The PDK used here is IHP SG13G2 with a modified .lib file: the timing, capacitance and power values were changed, while the .lef, .gds and wire RC files are unchanged. All results below are for the modified .lib, and differ from what the original PDK gives.

[config.mk]
export PLATFORM = ihp-sg13g2
export DESIGN_NAME = regfile
export DESIGN_NICKNAME = d
export VERILOG_FILES = /design/src/rtl/regfile.sv
export SDC_FILE = /design/constraint.sdc
export NUM_CORES = 2
export LEC_CHECK = 0
export BUFFER_PORTS_ARGS = -buffer_cell sg13g2_buf_2
export CAP_MARGIN = 20
export CORE_MARGIN = 20
export CORE_UTILIZATION = 48
export DETAILED_ROUTE_END_ITERATION = 7
export LIB_FILES = /design/modified/sg13g2_stdcell_typ_1p20V_25C.lib
export PLACE_DENSITY = 0.68
export SYNTH_ARGS = -nofsm -noshare
export SYNTH_HDL_FRONTEND = slang
export SYNTH_SLANG_ARGS = --single-unit
[constraint.sdc]
create_clock -name clock -period 1.4 [get_ports clock]
set_input_delay 0.07 -clock clock [delete_from_list [all_inputs] [get_ports clock]]
set_output_delay 0.07 -clock clock [all_outputs]
set_load 0.02 [all_outputs]
[src/rtl/regfile.sv]
// regfile: 32 x 32-bit general-purpose register file.
// One synchronous write port and two independent combinational read ports.
// Register 0 always reads as zero, and writes to it are dropped.
module regfile #(
  parameter int DATA_WIDTH = 32,
  parameter int ADDR_WIDTH = 5
) (
  input  logic                  clock,
  input  logic                  ctrl_reset,
  input  logic                  ctrl_writeEn,
  input  logic [ADDR_WIDTH-1:0] ctrl_writeReg,
  input  logic [ADDR_WIDTH-1:0] ctrl_readRegA,
  input  logic [ADDR_WIDTH-1:0] ctrl_readRegB,
  input  logic [DATA_WIDTH-1:0] data_writeReg,
  output logic [DATA_WIDTH-1:0] data_readRegA,
  output logic [DATA_WIDTH-1:0] data_readRegB
);

  localparam int NUM_REGS = 2 ** ADDR_WIDTH;

  logic [NUM_REGS-1:0]   writeDecode;
  logic [DATA_WIDTH-1:0] regs [NUM_REGS];
  logic [DATA_WIDTH-1:0] readA;
  logic [DATA_WIDTH-1:0] readB;

  // One-hot write select, gated by the enable, with entry 0 never selected.
  always_comb begin
    // NOTE: assign a default first so every path drives the signal and no latch is inferred.
    writeDecode = '0;
    if (ctrl_writeEn) begin
      writeDecode[ctrl_writeReg] = 1'b1;
    end
    writeDecode[0] = 1'b0;
  end

  // Register storage: a synchronous clear takes priority over any write.
  always_ff @(posedge clock) begin
    if (ctrl_reset) begin
      // NOTE: this array is built from flops, not a RAM macro. Clearing every entry
      //       is cheap here and keeps unwritten registers free of X.
      for (int i = 0; i < NUM_REGS; i++) begin
        // NOTE: state uses non-blocking assignments so every flop samples pre-edge values.
        regs[i] <= '0;
      end
    end else begin
      for (int i = 1; i < NUM_REGS; i++) begin
        if (writeDecode[i]) begin
          regs[i] <= data_writeReg;
        end
      end
    end
  end

  // Read muxes: a purely combinational path. Index 0 is forced to zero. There is no
  // write bypass, so a read shows a new value only after the edge that writes it.
  always_comb begin
    readA = '0;
    readB = '0;
    if (ctrl_readRegA != '0) begin
      readA = regs[ctrl_readRegA];
    end
    if (ctrl_readRegB != '0) begin
      readB = regs[ctrl_readRegB];
    end
  end

  assign data_readRegA = readA;
  assign data_readRegB = readB;

endmodule

[ihp-sg13g2_excerpts/config.mk]
# From ihp-sg13g2/config.mk (excerpt)
# A value set with ?= is a default, which the design's own settings replace.
export DONT_USE_CELLS += \
sg13g2_lgcp_1 \
sg13g2_sighold \
sg13g2_slgcp_1 \
sg13g2_dfrbp_2
export IO_PLACER_V ?= Metal2
export IO_PLACER_H ?= Metal3
export CORE_MARGIN ?= 17.5
export PLACE_DENSITY ?= 0.65
export MIN_ROUTING_LAYER    ?= Metal2
export MAX_ROUTING_LAYER    ?= Metal5
[ihp-sg13g2_excerpts/tech.lef]
# From ihp-sg13g2/lef/sg13g2_tech.lef (excerpt)
LAYER Metal1
  TYPE ROUTING ;
  DIRECTION HORIZONTAL ;
  PITCH 0.42 ;
  WIDTH 0.16 ;
END Metal1
LAYER Metal2
  TYPE ROUTING ;
  DIRECTION VERTICAL ;
  PITCH 0.48 ;
  WIDTH 0.20 ;
END Metal2
LAYER Metal3
  TYPE ROUTING ;
  DIRECTION HORIZONTAL ;
  PITCH 0.42 ;
  WIDTH 0.20 ;
END Metal3
LAYER Metal4
  TYPE ROUTING ;
  DIRECTION VERTICAL ;
  PITCH 0.48 ;
  WIDTH 0.20 ;
END Metal4
LAYER Metal5
  TYPE ROUTING ;
  DIRECTION HORIZONTAL ;
  PITCH 0.42 ;
  WIDTH 0.20 ;
END Metal5
# From ihp-sg13g2/lef/sg13g2_stdcell.lef (excerpt)
SITE CoreSite
  CLASS CORE ;
  SIZE 0.48 BY 3.78 ;
END CoreSite
[ihp-sg13g2_excerpts/setRC.tcl]
# From ihp-sg13g2/setRC.tcl (excerpt)
# Resistance in kohm and capacitance in pF, per um of wire. Final timing uses extracted values instead.
set_layer_rc -layer Metal2 -resistance 2.53519E-03 -capacitance 1.69121E-04
set_layer_rc -layer Metal3 -resistance 1.54329E-03 -capacitance 1.82832E-04
set_layer_rc -layer Metal4 -resistance 6.31424E-04 -capacitance 1.66454E-04
set_layer_rc -layer Metal5 -resistance 6.84051E-04 -capacitance 8.57431E-05
set_wire_rc -signal -resistance 2.07259E-03 -capacitance 1.73072E-04
set_wire_rc -clock -resistance 2.48603E-03 -capacitance 1.44812E-04
[ihp-sg13g2_excerpts/modified/cells.lib]
/* modified .lib: these are not the original PDK's values */
/* Excerpt of the modified library that the flow read. It holds, for a selection of cell families,
   the type with the most total area after synthesis. Some cells of the worst setup path after
   layout are included. Some of that path's arcs have their delay table, with only the index points
   near the path's slews and loads. Where several tables fit an arc's edges, the slowest sets its
   delay; tables that set no delay on this path are left out. Further tables are examples, with
   their first few index points only. Other cells, attributes and tables are omitted. */
/* /design/modified/sg13g2_stdcell_typ_1p20V_25C.lib (modified) */
library (sg13g2_stdcell_typ_1p20V_25C) {
  delay_model : table_lookup;
  capacitive_load_unit (1,pf);
  leakage_power_unit : "1pW";
  time_unit : "1ns";
  voltage_unit : "1V";
  nom_voltage : 1.2;
  power_lut_template (POWER_7x7ds1) {
    variable_1 : input_transition_time;
    variable_2 : total_output_net_capacitance;
  }
  lu_table_template (TIMING_DELAY_7x7ds1) {
    variable_1 : input_net_transition;
    variable_2 : total_output_net_capacitance;
  }
  power_lut_template (passive_POWER_7x1ds1) {
    variable_1 : input_transition_time;
  }
  cell (sg13g2_a21oi_1) {
    area : 9.072;
    cell_leakage_power : 190.032;
    pin (Y) {
      direction : "output";
      function : "!((A1*A2)+B1)";
    }
    pin (A1) {
      direction : "input";
      capacitance : 0.0036167;
    }
    pin (A2) {
      direction : "input";
      capacitance : 0.00365939;
    }
    pin (B1) {
      direction : "input";
      capacitance : 0.00345395;
    }
  }
  cell (sg13g2_a21oi_2) {
    area : 14.5152;
    pin (Y) {
      direction : "output";
      function : "!((A1*A2)+B1)";
      timing () {
        related_pin : "B1";
        timing_sense : negative_unate;
        timing_type : combinational;
        when : "(A1 * !A2)";
        cell_rise (TIMING_DELAY_7x7ds1) {
          index_1 ("0.0186, 0.0966, 0.174");
          index_2 ("0.001, 0.0468");
          values ( \
            "0.052259, 0.230357", \
            "0.0858706, 0.276164", \
            "0.10552, 0.320236" \
          );
        }
      }
    }
    pin (A1) {
      direction : "input";
      capacitance : 0.00697565;
    }
    pin (A2) {
      direction : "input";
      capacitance : 0.00729634;
    }
    pin (B1) {
      direction : "input";
      capacitance : 0.00676813;
    }
  }
  cell (sg13g2_and2_1) {
    area : 9.072;
    cell_leakage_power : 268.34;
    pin (X) {
      direction : "output";
      function : "(A*B)";
      timing () {
        related_pin : "A";
        timing_sense : positive_unate;
        timing_type : combinational;
        cell_rise (TIMING_DELAY_7x7ds1) {
          index_1 ("0.0186, 0.0966, 0.174");
          index_2 ("0.001, 0.0234, 0.039");
          values ( \
            "0.0616567, 0.125626, 0.16627", \
            "0.0915931, 0.156468, 0.197041", \
            "0.111238, 0.176881, 0.217665" \
          );
        }
      }
    }
    pin (A) {
      direction : "input";
      capacitance : 0.0030765;
    }
    pin (B) {
      direction : "input";
      capacitance : 0.00306871;
    }
  }
  cell (sg13g2_buf_2) {
    area : 9.072;
    pin (X) {
      direction : "output";
      function : "A";
      timing () {
        related_pin : "A";
        timing_sense : positive_unate;
        timing_type : combinational;
        cell_fall (TIMING_DELAY_7x7ds1) {
          index_1 ("0.0186, 0.0966");
          index_2 ("0.001, 0.0468");
          values ( \
            "0.0689839, 0.138502", \
            "0.109981, 0.180968" \
          );
        }
      }
    }
    pin (A) {
      direction : "input";
      capacitance : 0.00261926;
    }
  }
  cell (sg13g2_buf_4) {
    area : 14.5152;
    pin (X) {
      direction : "output";
      function : "A";
      timing () {
        related_pin : "A";
        timing_sense : positive_unate;
        timing_type : combinational;
        cell_fall (TIMING_DELAY_7x7ds1) {
          index_1 ("0.174, 0.3294");
          index_2 ("0.001, 0.0936");
          values ( \
            "0.140713, 0.216758", \
            "0.180398, 0.261916" \
          );
        }
      }
    }
    pin (A) {
      direction : "input";
      capacitance : 0.00370215;
    }
  }
  cell (sg13g2_buf_8) {
    area : 23.5872;
    cell_leakage_power : 1440.8;
    pin (X) {
      direction : "output";
      function : "A";
    }
    pin (A) {
      direction : "input";
      capacitance : 0.00856578;
    }
  }
  cell (sg13g2_dfrbpq_1) {
    area : 48.9888;
    cell_leakage_power : 918.929;
    pin (Q) {
      direction : "output";
      function : "IQ";
      timing () {
        related_pin : "CLK";
        timing_sense : non_unate;
        timing_type : rising_edge;
        cell_fall (TIMING_DELAY_7x7ds1) {
          index_1 ("0.0186, 0.0966");
          index_2 ("0.001, 0.0234");
          values ( \
            "0.202113, 0.273945", \
            "0.251381, 0.323377" \
          );
        }
      }
    }
    pin (CLK) {
      direction : "input";
      capacitance : 0.00332362;
      internal_power () {
        rise_power (passive_POWER_7x1ds1) {
          index_1 ("0.0186, 0.0966, 0.174");
          values ( \
            "0.0180063, 0.0173766, 0.0174196" \
          );
        }
      }
    }
    pin (D) {
      direction : "input";
      capacitance : 0.00170354;
    }
    pin (RESET_B) {
      direction : "input";
      capacitance : 0.00610399;
    }
    ff (IQ,IQN) {
      clear : "RESET_B'";
      clocked_on : "CLK";
      next_state : "D";
    }
  }
  cell (sg13g2_inv_1) {
    area : 5.4432;
    cell_leakage_power : 171.999;
    pin (Y) {
      direction : "output";
      function : "!(A)";
      timing () {
        related_pin : "A";
        timing_sense : negative_unate;
        timing_type : combinational;
        cell_rise (TIMING_DELAY_7x7ds1) {
          index_1 ("0.0186, 0.0966");
          index_2 ("0.001, 0.0234");
          values ( \
            "0.0308471, 0.127345", \
            "0.0597501, 0.191068" \
          );
        }
      }
    }
    pin (A) {
      direction : "input";
      capacitance : 0.00295347;
    }
  }
  cell (sg13g2_mux2_1) {
    area : 18.144;
    pin (X) {
      direction : "output";
      function : "(!S*A0)+(S*A1)";
      timing () {
        related_pin : "A0";
        timing_sense : positive_unate;
        timing_type : combinational;
        cell_fall (TIMING_DELAY_7x7ds1) {
          index_1 ("0.0186, 0.0966, 0.174");
          index_2 ("0.001, 0.0234");
          values ( \
            "0.0845513, 0.149306", \
            "0.112041, 0.177744", \
            "0.132867, 0.200544" \
          );
        }
      }
    }
    pin (A0) {
      direction : "input";
      capacitance : 0.00330885;
    }
    pin (A1) {
      direction : "input";
      capacitance : 0.00343269;
    }
    pin (S) {
      direction : "input";
      capacitance : 0.00600987;
    }
  }
  cell (sg13g2_mux4_1) {
    area : 38.1024;
    cell_leakage_power : 953.199;
    pin (X) {
      direction : "output";
      function : "(A0*(!S0*!S1))+(A1*(S0*!S1))+(A2*(!S0*S1))+(A3*(S0*S1))";
      internal_power () {
        related_pin : "S1";
        rise_power (POWER_7x7ds1) {
          index_1 ("0.0186, 0.0966");
          index_2 ("0.001, 0.0234");
          values ( \
            "0.00966741, 0.0100564", \
            "0.0100488, 0.01052" \
          );
        }
      }
    }
    pin (A0) {
      direction : "input";
      capacitance : 0.00331106;
    }
    pin (A1) {
      direction : "input";
      capacitance : 0.00328409;
    }
    pin (A2) {
      direction : "input";
      capacitance : 0.00330945;
    }
    pin (A3) {
      direction : "input";
      capacitance : 0.00338294;
    }
    pin (S0) {
      direction : "input";
      capacitance : 0.00981605;
    }
    pin (S1) {
      direction : "input";
      capacitance : 0.00597148;
    }
  }
  cell (sg13g2_nand2_1) {
    area : 7.2576;
    cell_leakage_power : 185.24;
    pin (Y) {
      direction : "output";
      function : "!(A*B)";
      internal_power () {
        related_pin : "B";
        rise_power (POWER_7x7ds1) {
          index_1 ("0.0186, 0.0966, 0.174");
          index_2 ("0.001, 0.0234");
          values ( \
            "0.0020716, 0.00222829", \
            "0.00190959, 0.00208372", \
            "0.00203314, 0.00201823" \
          );
        }
      }
    }
    pin (A) {
      direction : "input";
      capacitance : 0.00328996;
    }
    pin (B) {
      direction : "input";
      capacitance : 0.00339506;
    }
  }
  cell (sg13g2_nand2_2) {
    area : 10.8864;
    pin (Y) {
      direction : "output";
      function : "!(A*B)";
      timing () {
        related_pin : "B";
        timing_sense : negative_unate;
        timing_type : combinational;
        cell_fall (TIMING_DELAY_7x7ds1) {
          index_1 ("0.0186, 0.0966");
          index_2 ("0.001, 0.0468");
          values ( \
            "0.0536637, 0.213096", \
            "0.0917688, 0.272245" \
          );
        }
      }
    }
    pin (A) {
      direction : "input";
      capacitance : 0.00637445;
    }
    pin (B) {
      direction : "input";
      capacitance : 0.00651297;
    }
  }
  cell (sg13g2_nor2_2) {
    area : 10.8864;
    cell_leakage_power : 431.239;
    pin (Y) {
      direction : "output";
      function : "!(A+B)";
    }
    pin (A) {
      direction : "input";
      capacitance : 0.00748628;
    }
    pin (B) {
      direction : "input";
      capacitance : 0.00722957;
    }
  }
  cell (sg13g2_nor3_2) {
    area : 16.3296;
    pin (Y) {
      direction : "output";
      function : "!(A+B+C)";
      timing () {
        related_pin : "C";
        timing_sense : negative_unate;
        timing_type : combinational;
        cell_fall (TIMING_DELAY_7x7ds1) {
          index_1 ("0.174, 0.3294");
          index_2 ("0.001, 0.0468, 0.078");
          values ( \
            "0.0609175, 0.174941, 0.22413", \
            "0.0758454, 0.233122, 0.296004" \
          );
        }
      }
    }
    pin (A) {
      direction : "input";
      capacitance : 0.00743;
    }
    pin (B) {
      direction : "input";
      capacitance : 0.00741982;
    }
    pin (C) {
      direction : "input";
      capacitance : 0.00718769;
    }
  }
  cell (sg13g2_o21ai_1) {
    area : 9.072;
    cell_leakage_power : 327.998;
    pin (Y) {
      direction : "output";
      function : "!((A1+A2)*B1)";
      timing () {
        related_pin : "A1";
        timing_sense : negative_unate;
        timing_type : combinational;
        cell_rise (TIMING_DELAY_7x7ds1) {
          index_1 ("0.0186, 0.0966, 0.174");
          index_2 ("0.001, 0.0234");
          values ( \
            "0.0601573, 0.201264", \
            "0.0858135, 0.230429", \
            "0.102496, 0.255389" \
          );
        }
      }
    }
    pin (A1) {
      direction : "input";
      capacitance : 0.0030344;
    }
    pin (A2) {
      direction : "input";
      capacitance : 0.00300654;
    }
    pin (B1) {
      direction : "input";
      capacitance : 0.00288867;
    }
  }
  cell (sg13g2_or2_1) {
    area : 9.072;
    cell_leakage_power : 270.003;
    pin (X) {
      direction : "output";
      function : "(A+B)";
      timing () {
        related_pin : "A";
        timing_sense : positive_unate;
        timing_type : combinational;
        cell_rise (TIMING_DELAY_7x7ds1) {
          index_1 ("0.0186, 0.0966");
          index_2 ("0.001, 0.0234, 0.039");
          values ( \
            "0.059185, 0.128458, 0.174063", \
            "0.0982069, 0.168029, 0.21369" \
          );
        }
      }
    }
    pin (A) {
      direction : "input";
      capacitance : 0.00222187;
    }
    pin (B) {
      direction : "input";
      capacitance : 0.00206741;
    }
  }
  cell (sg13g2_tiehi) {
    area : 7.2576;
    cell_leakage_power : 114.971;
    pin (L_HI) {
      direction : "output";
      function : "1";
    }
  }
}
Results with the modified .lib:
[Use of the excerpt's cells after synthesis]
Instances and area
  dfrbpq_1: number 992, area 48596.9 µm²
  mux4_1: number 479, area 18251.0 µm²
  nand2_1: number 1433, area 10400.1 µm²
  o21ai_1: number 575, area 5216.4 µm²
  buf_8: number 203, area 4788.2 µm²
  a21oi_1: number 466, area 4227.6 µm²
  mux2_1: number 196, area 3556.2 µm²
  buf_4: number 144, area 2090.2 µm²
  nand2_2: number 114, area 1241.0 µm²
  buf_2: number 125, area 1134.0 µm²
  nor2_2: number 27, area 293.9 µm²
  inv_1: number 38, area 206.8 µm²
  or2_1: number 16, area 145.2 µm²
  nor3_2: number 3, area 49.0 µm²
  and2_1: number 3, area 27.2 µm²
  tiehi: number 1, area 7.3 µm²
  types not in the excerpt (15): number 959, area 9206.1 µm²
  total: number 5774, area 109437.2 µm²

[Cell delays on the worst setup path of the routed design]
With extracted wires. A load is pins plus wire; the timer also models wire resistance, so a delay can differ from the table's value at that load.
Launch
  kind: flip-flop to output port
  launch clock arrival: 0.4776 ns
Arcs
  dfrbpq_1: pins CLK->Q, edge in and out rise->fall, input wire delay 0.0000 ns, input slew 0.0287 ns, load 0.0156 pF, arc delay 0.2552 ns, output arrival 0.7328 ns
  mux2_1: pins A0->X, edge in and out fall->fall, input wire delay 0.0002 ns, input slew 0.0731 ns, load 0.0057 pF, arc delay 0.1174 ns, output arrival 0.8503 ns
  a221oi_1: pins B2->Y, edge in and out fall->rise, input wire delay 0.0001 ns, input slew 0.0369 ns, load 0.0153 pF, arc delay 0.3142 ns, output arrival 1.1646 ns
  nor3_2: pins C->Y, edge in and out rise->fall, input wire delay 0.0004 ns, input slew 0.3231 ns, load 0.0131 pF, arc delay 0.1163 ns, output arrival 1.2813 ns
  a21oi_2: pins B1->Y, edge in and out fall->rise, input wire delay 0.0002 ns, input slew 0.0862 ns, load 0.0087 pF, arc delay 0.1131 ns, output arrival 1.3947 ns
  nand2_2: pins B->Y, edge in and out rise->fall, input wire delay 0.0001 ns, input slew 0.0913 ns, load 0.0288 pF, arc delay 0.1974 ns, output arrival 1.5921 ns
  buf_4: pins A->X, edge in and out fall->fall, input wire delay 0.0011 ns, input slew 0.1832 ns, load 0.0248 pF, arc delay 0.1624 ns, output arrival 1.7556 ns
  buf_2: pins A->X, edge in and out fall->fall, input wire delay 0.0009 ns, input slew 0.0436 ns, load 0.0250 pF, arc delay 0.1185 ns, output arrival 1.8751 ns
End of the path
  data arrival time: 1.8755 ns
  data required time: 1.3300 ns
  setup slack: -0.5455 ns

Results with the modified .lib:
==> impl_results.rst <==
.. list-table::
   :header-rows: 1

   * - Metric
     - Value
   * - Run status
     - complete, but fails checks
   * - Failing checks
     - max-fanout violations, negative setup slack
   * - Path type of the worst min-delay path
     - in -> reg
   * - Critical path data arrival time
     - 1.88 ns
   * - Largest reg by FF count
     - regs
   * - Routability-driven placement congestion ratio
     - 0.518
   * - Yosys warns
     - 1
   * - Largest register FFs
     - 992
   * - Post-place instance area
     - 128,000 um2
   * - Total GRT Usage
     - 0.141
   * - Actual transition at the worst max-transition pin
     - 0.511 ns
   * - Design area
     - 139,000 um2
   * - FMAX
     - 514 MHz
   * - Max IR drop VDD
     - 24,200 uV
   * - Cell at the root of the clock tree
     - buf_16
   * - CTS tree
     - built
   * - Maximum clock skew at final layout
     - 0 ns
   * - Number of buffers added by the clock tree synthesis step
     - 173
   * - Portion of synthesized cell area occupied by the leading cell type
     - 0.444
   * - Synthesized netlist cell count
     - 5,774
   * - RSZ-0062 raised after global routing
     - yes
   * - Antenna violations before repair
     - 2
   * - Routed wire per std cell
     - 38.3 um
   * - Maximum Capacitance Violations
     - 0
   * - Number of inserted filler cells in the final layout
     - 10,900
   * - Clk Latency, worst-skew pair
     - 0.47 ns
   * - Final WL
     - 300,000 um
   * - Maximum number of pins on one net before global-route repair
     - 17
   * - Final Slew Violations
     - 0
   * - Via count of the first global-routing pass
     - 49,700
   * - Length of routed wiring on Metal2
     - 145,000 um
   * - Power per Cell Area
     - 702 nW/um2
   * - Area enclosed by the die boundary
     - 268,000 um2
   * - Post-route minimum period
     - 1.95 ns
   * - Via/cell ratio
     - 6.57
   * - Area leader, netlist
     - dfrbpq_1
   * - DR vias
     - 51,600
   * - Number of max-fanout violations in the final report
     - 1
   * - Crit. End Element
     - output port
   * - WHS
     - 0.257 ns
   * - Remaining design rule violation count
     - 0
   * - Post-DRT Antenna Nets
     - 0
   * - First-pass GRT wire length
     - 425,000 um
   * - Fin crit share
     - 1.39
   * - Cell-by-cell trace of the critical path
     - mux2_1 > a221oi_1 > nor3_2 > a21oi_2 > nand2_2 > buf_4 > buf_2
   * - Slowest library cell on the worst path
     - a221oi_1
   * - Tap cells
     - 0
   * - Post-layout worst setup margin
     - -0.545 ns
   * - Startpoint class of the critical path
     - register
   * - Cell family with the largest share of critical-path delay
     - compound AO/OA/AOI/OAI gates
   * - Critical path required time
     - 1.33 ns
   * - Width of the chip
     - 518 um
   * - Layout-stage area growth over the synthesis result
     - 27.4%
   * - Fraction of layout instances using a drive strength above 1
     - 0.215
   * - FP Rows
     - 125
   * - Static leakage power
     - 13,000 nW
   * - Metal3 wire length
     - 133,000 um
   * - Average cell area after synthesis
     - 19.0 um2
   * - Syn Std Cell Area
     - 109,000 um2
   * - Initial core utilization
     - 0.485
   * - Non-filler instance count after layout
     - 7,853
   * - Core area
     - 225,000 um2
   * - Worst-path clk slew
     - 0.03 ns
   * - Half-perimeter wire length after detailed placement
     - 229,000 um
   * - Biggest area contributors in the synthesized netlist
     - dfrbpq_1, mux4_1, nand2_1, o21ai_1, buf_8
   * - Depth of the CTS H-tree
     - 5
   * - Number of port buffers
     - 113
   * - Total number of clock tree sinks
     - 992
   * - Crit Path Class
     - reg -> out
   * - Registers with the highest flip-flop counts
     - regs: 992 flops
   * - Part of the Yosys area used for sequential elements
     - 0.444
   * - Diodes inserted
     - 0
   * - Top-level I/O count
     - 114
   * - Total of flip-flops plus latches after synthesis
     - 992
   * - Final hold violation count
     - 0
   * - Nets@finish
     - 7,901
   * - Violation count after the first detailed-routing iteration
     - 4,067
   * - Number of iterations in the first detailed-routing pass
     - 5
   * - Total length of routed Metal4 wires
     - 22,300 um
   * - Vertical extent of the die
     - 518 um
   * - Worst Path Buf+Inv
     - 2
   * - Total overflow reported by the global router
     - 0
   * - Placed instance count
     - 7,549
   * - Largest fanout on the critical path
     - 3
   * - Slowest stage delay, CP
     - 0.31 ns
   * - Netlist cell types
     - 31
   * - Predominant post-synthesis flop cell
     - dfrbpq_1
   * - Total of endpoints with negative setup slack in the final report
     - 498
   * - Maximum clock insertion buffer count
     - 4
   * - Relative max-transition margin
     - 0.796
[timing repair]
| action | CTS | global route |
|---|---|---|
| endpoints found under the hold margin | 235 | 8 |
| hold buffers | 33 | 1 |
| gates resized for setup | 427 | 137 |
| setup endpoints to repair | 64 | 396 |
| setup buffers | 69 | 36 |
| pin swaps | 117 | 78 |
[cells by family after synthesis]
logic type,Yosys count,synth area share
flip-flops,992,0.444
other,1,0.0000663
AO/OA/AOI/OAI,1208,0.103
buffers and inverters,720,0.0939
AND/OR/NAND/NOR,2178,0.159
multiplexers,675,0.199
[cells in the mapped netlist (3+ instances only)]
master,count
a21oi_1,466
a221oi_1,17
a22oi_1,149
and2_1,3
buf_1,194
buf_16,14
buf_2,125
buf_4,144
buf_8,203
dfrbpq_1,992
inv_1,38
mux2_1,196
mux4_1,479
nand2_1,1433
nand2_2,114
nand2b_1,520
nand2b_2,3
nand3_1,5
nor2_1,28
nor2_2,27
nor2b_1,8
nor3_1,13
nor3_2,3
o21ai_1,575
or2_1,16
[metal layers]
layer | up-vias | global-route usage | share of wire
Metal2 | 24400 | 0.335 | 0.48
Metal5 | - | 0.000291 | 0.0020
Metal1 | 24600 | - | -
Metal4 | 78 | 0.0123 | 0.074
Metal3 | 2545 | 0.226 | 0.44
[through the flow]
| step | setup slack [ns] | TNS [ns] | util | total power, mW |
|---|---|---|---|---|
| 6_report | -0.545 | -51.45 | 0.619 | 98.0 |
| 3_5_place_dp | -0.821 | -127.75 | 0.569 | 69.9 |
| 4_1_cts | -0.711 | -28.59 | 0.615 | 97.6 |
| 3_3_place_gp | -0.732 | -105.66 | 0.569 | 69.9 |
| 2_1_floorplan | 0.125 | 0 | - | 68.0 |
| 5_1_grt | -0.773 | -56.67 | 0.619 | 99.1 |
[worst reg2reg max path, delay by kind of cell, from the launching register on]
| kind | cells | stage delay (ns) |
|---|---|---|
| simple gates | 1 | 0.09 |
| buf+inv | 3 | 0.25 |
| compound gates | 1 | 0.12 |
| flops | 1 | 0.25 |
[report_power, final]
group | total, mW | switching, mW | internal [mW]
Combinational | 6.55 | 2.86 | 3.68
Sequential | 63.1 | 0.116 | 63.0
Clock | 28.3 | 10.0 | 18.2
Total | 98.0 | 13.0 | 84.9
[layout make-up]
type	instances	area, um2	share of cell area
Tie cell	992	7200	0.0516
Multi-Input combinational cell	4061	51000	0.366
Clock buffer	177	8030	0.0576
Inverter	40	223	0.00160
Timing Repair Buffer	1591	23800	0.171
Sequential cell	992	49200	0.353
[final timing paths]
path,startpoint,to,slack [ns],depth (start not counted)
hold reg to reg,regs[7][22],regs[7][22],0.41,2
setup reg to reg,regs[31][9],regs[31][9],0.51,5
setup / recovery,regs[2][20],data_readRegB[20],-0.55,7
hold / removal,ctrl_writeReg[1],regs[14][4],0.26,6
[placed cells by master (no fill, tap or decap), types with 7 or more instances in the layout]
| master | n |
|---|---|
| nand2_1 | 1346 |
| dfrbpq_1 | 640 |
| nor3_1 | 8 |
| buf_4 | 122 |
| nor2_2 | 27 |
| nor2_1 | 28 |
| nand2_2 | 201 |
| tiehi | 992 |
| buf_1 | 658 |
| a21oi_2 | 10 |
| nor3_2 | 8 |
| mux2_1 | 193 |
| a22oi_1 | 149 |
| a21oi_1 | 456 |
| or2_1 | 16 |
| nand2b_1 | 520 |
| o21ai_1 | 575 |
| inv_1 | 37 |
| buf_16 | 273 |
| mux4_1 | 479 |
| dlygate4sd3_1 | 33 |
| buf_2 | 257 |
| dfrbpq_2 | 352 |
| nor2b_1 | 7 |
| a221oi_1 | 17 |
| buf_8 | 425 |
No activity file was read; power rests on OpenSTA's default activity.
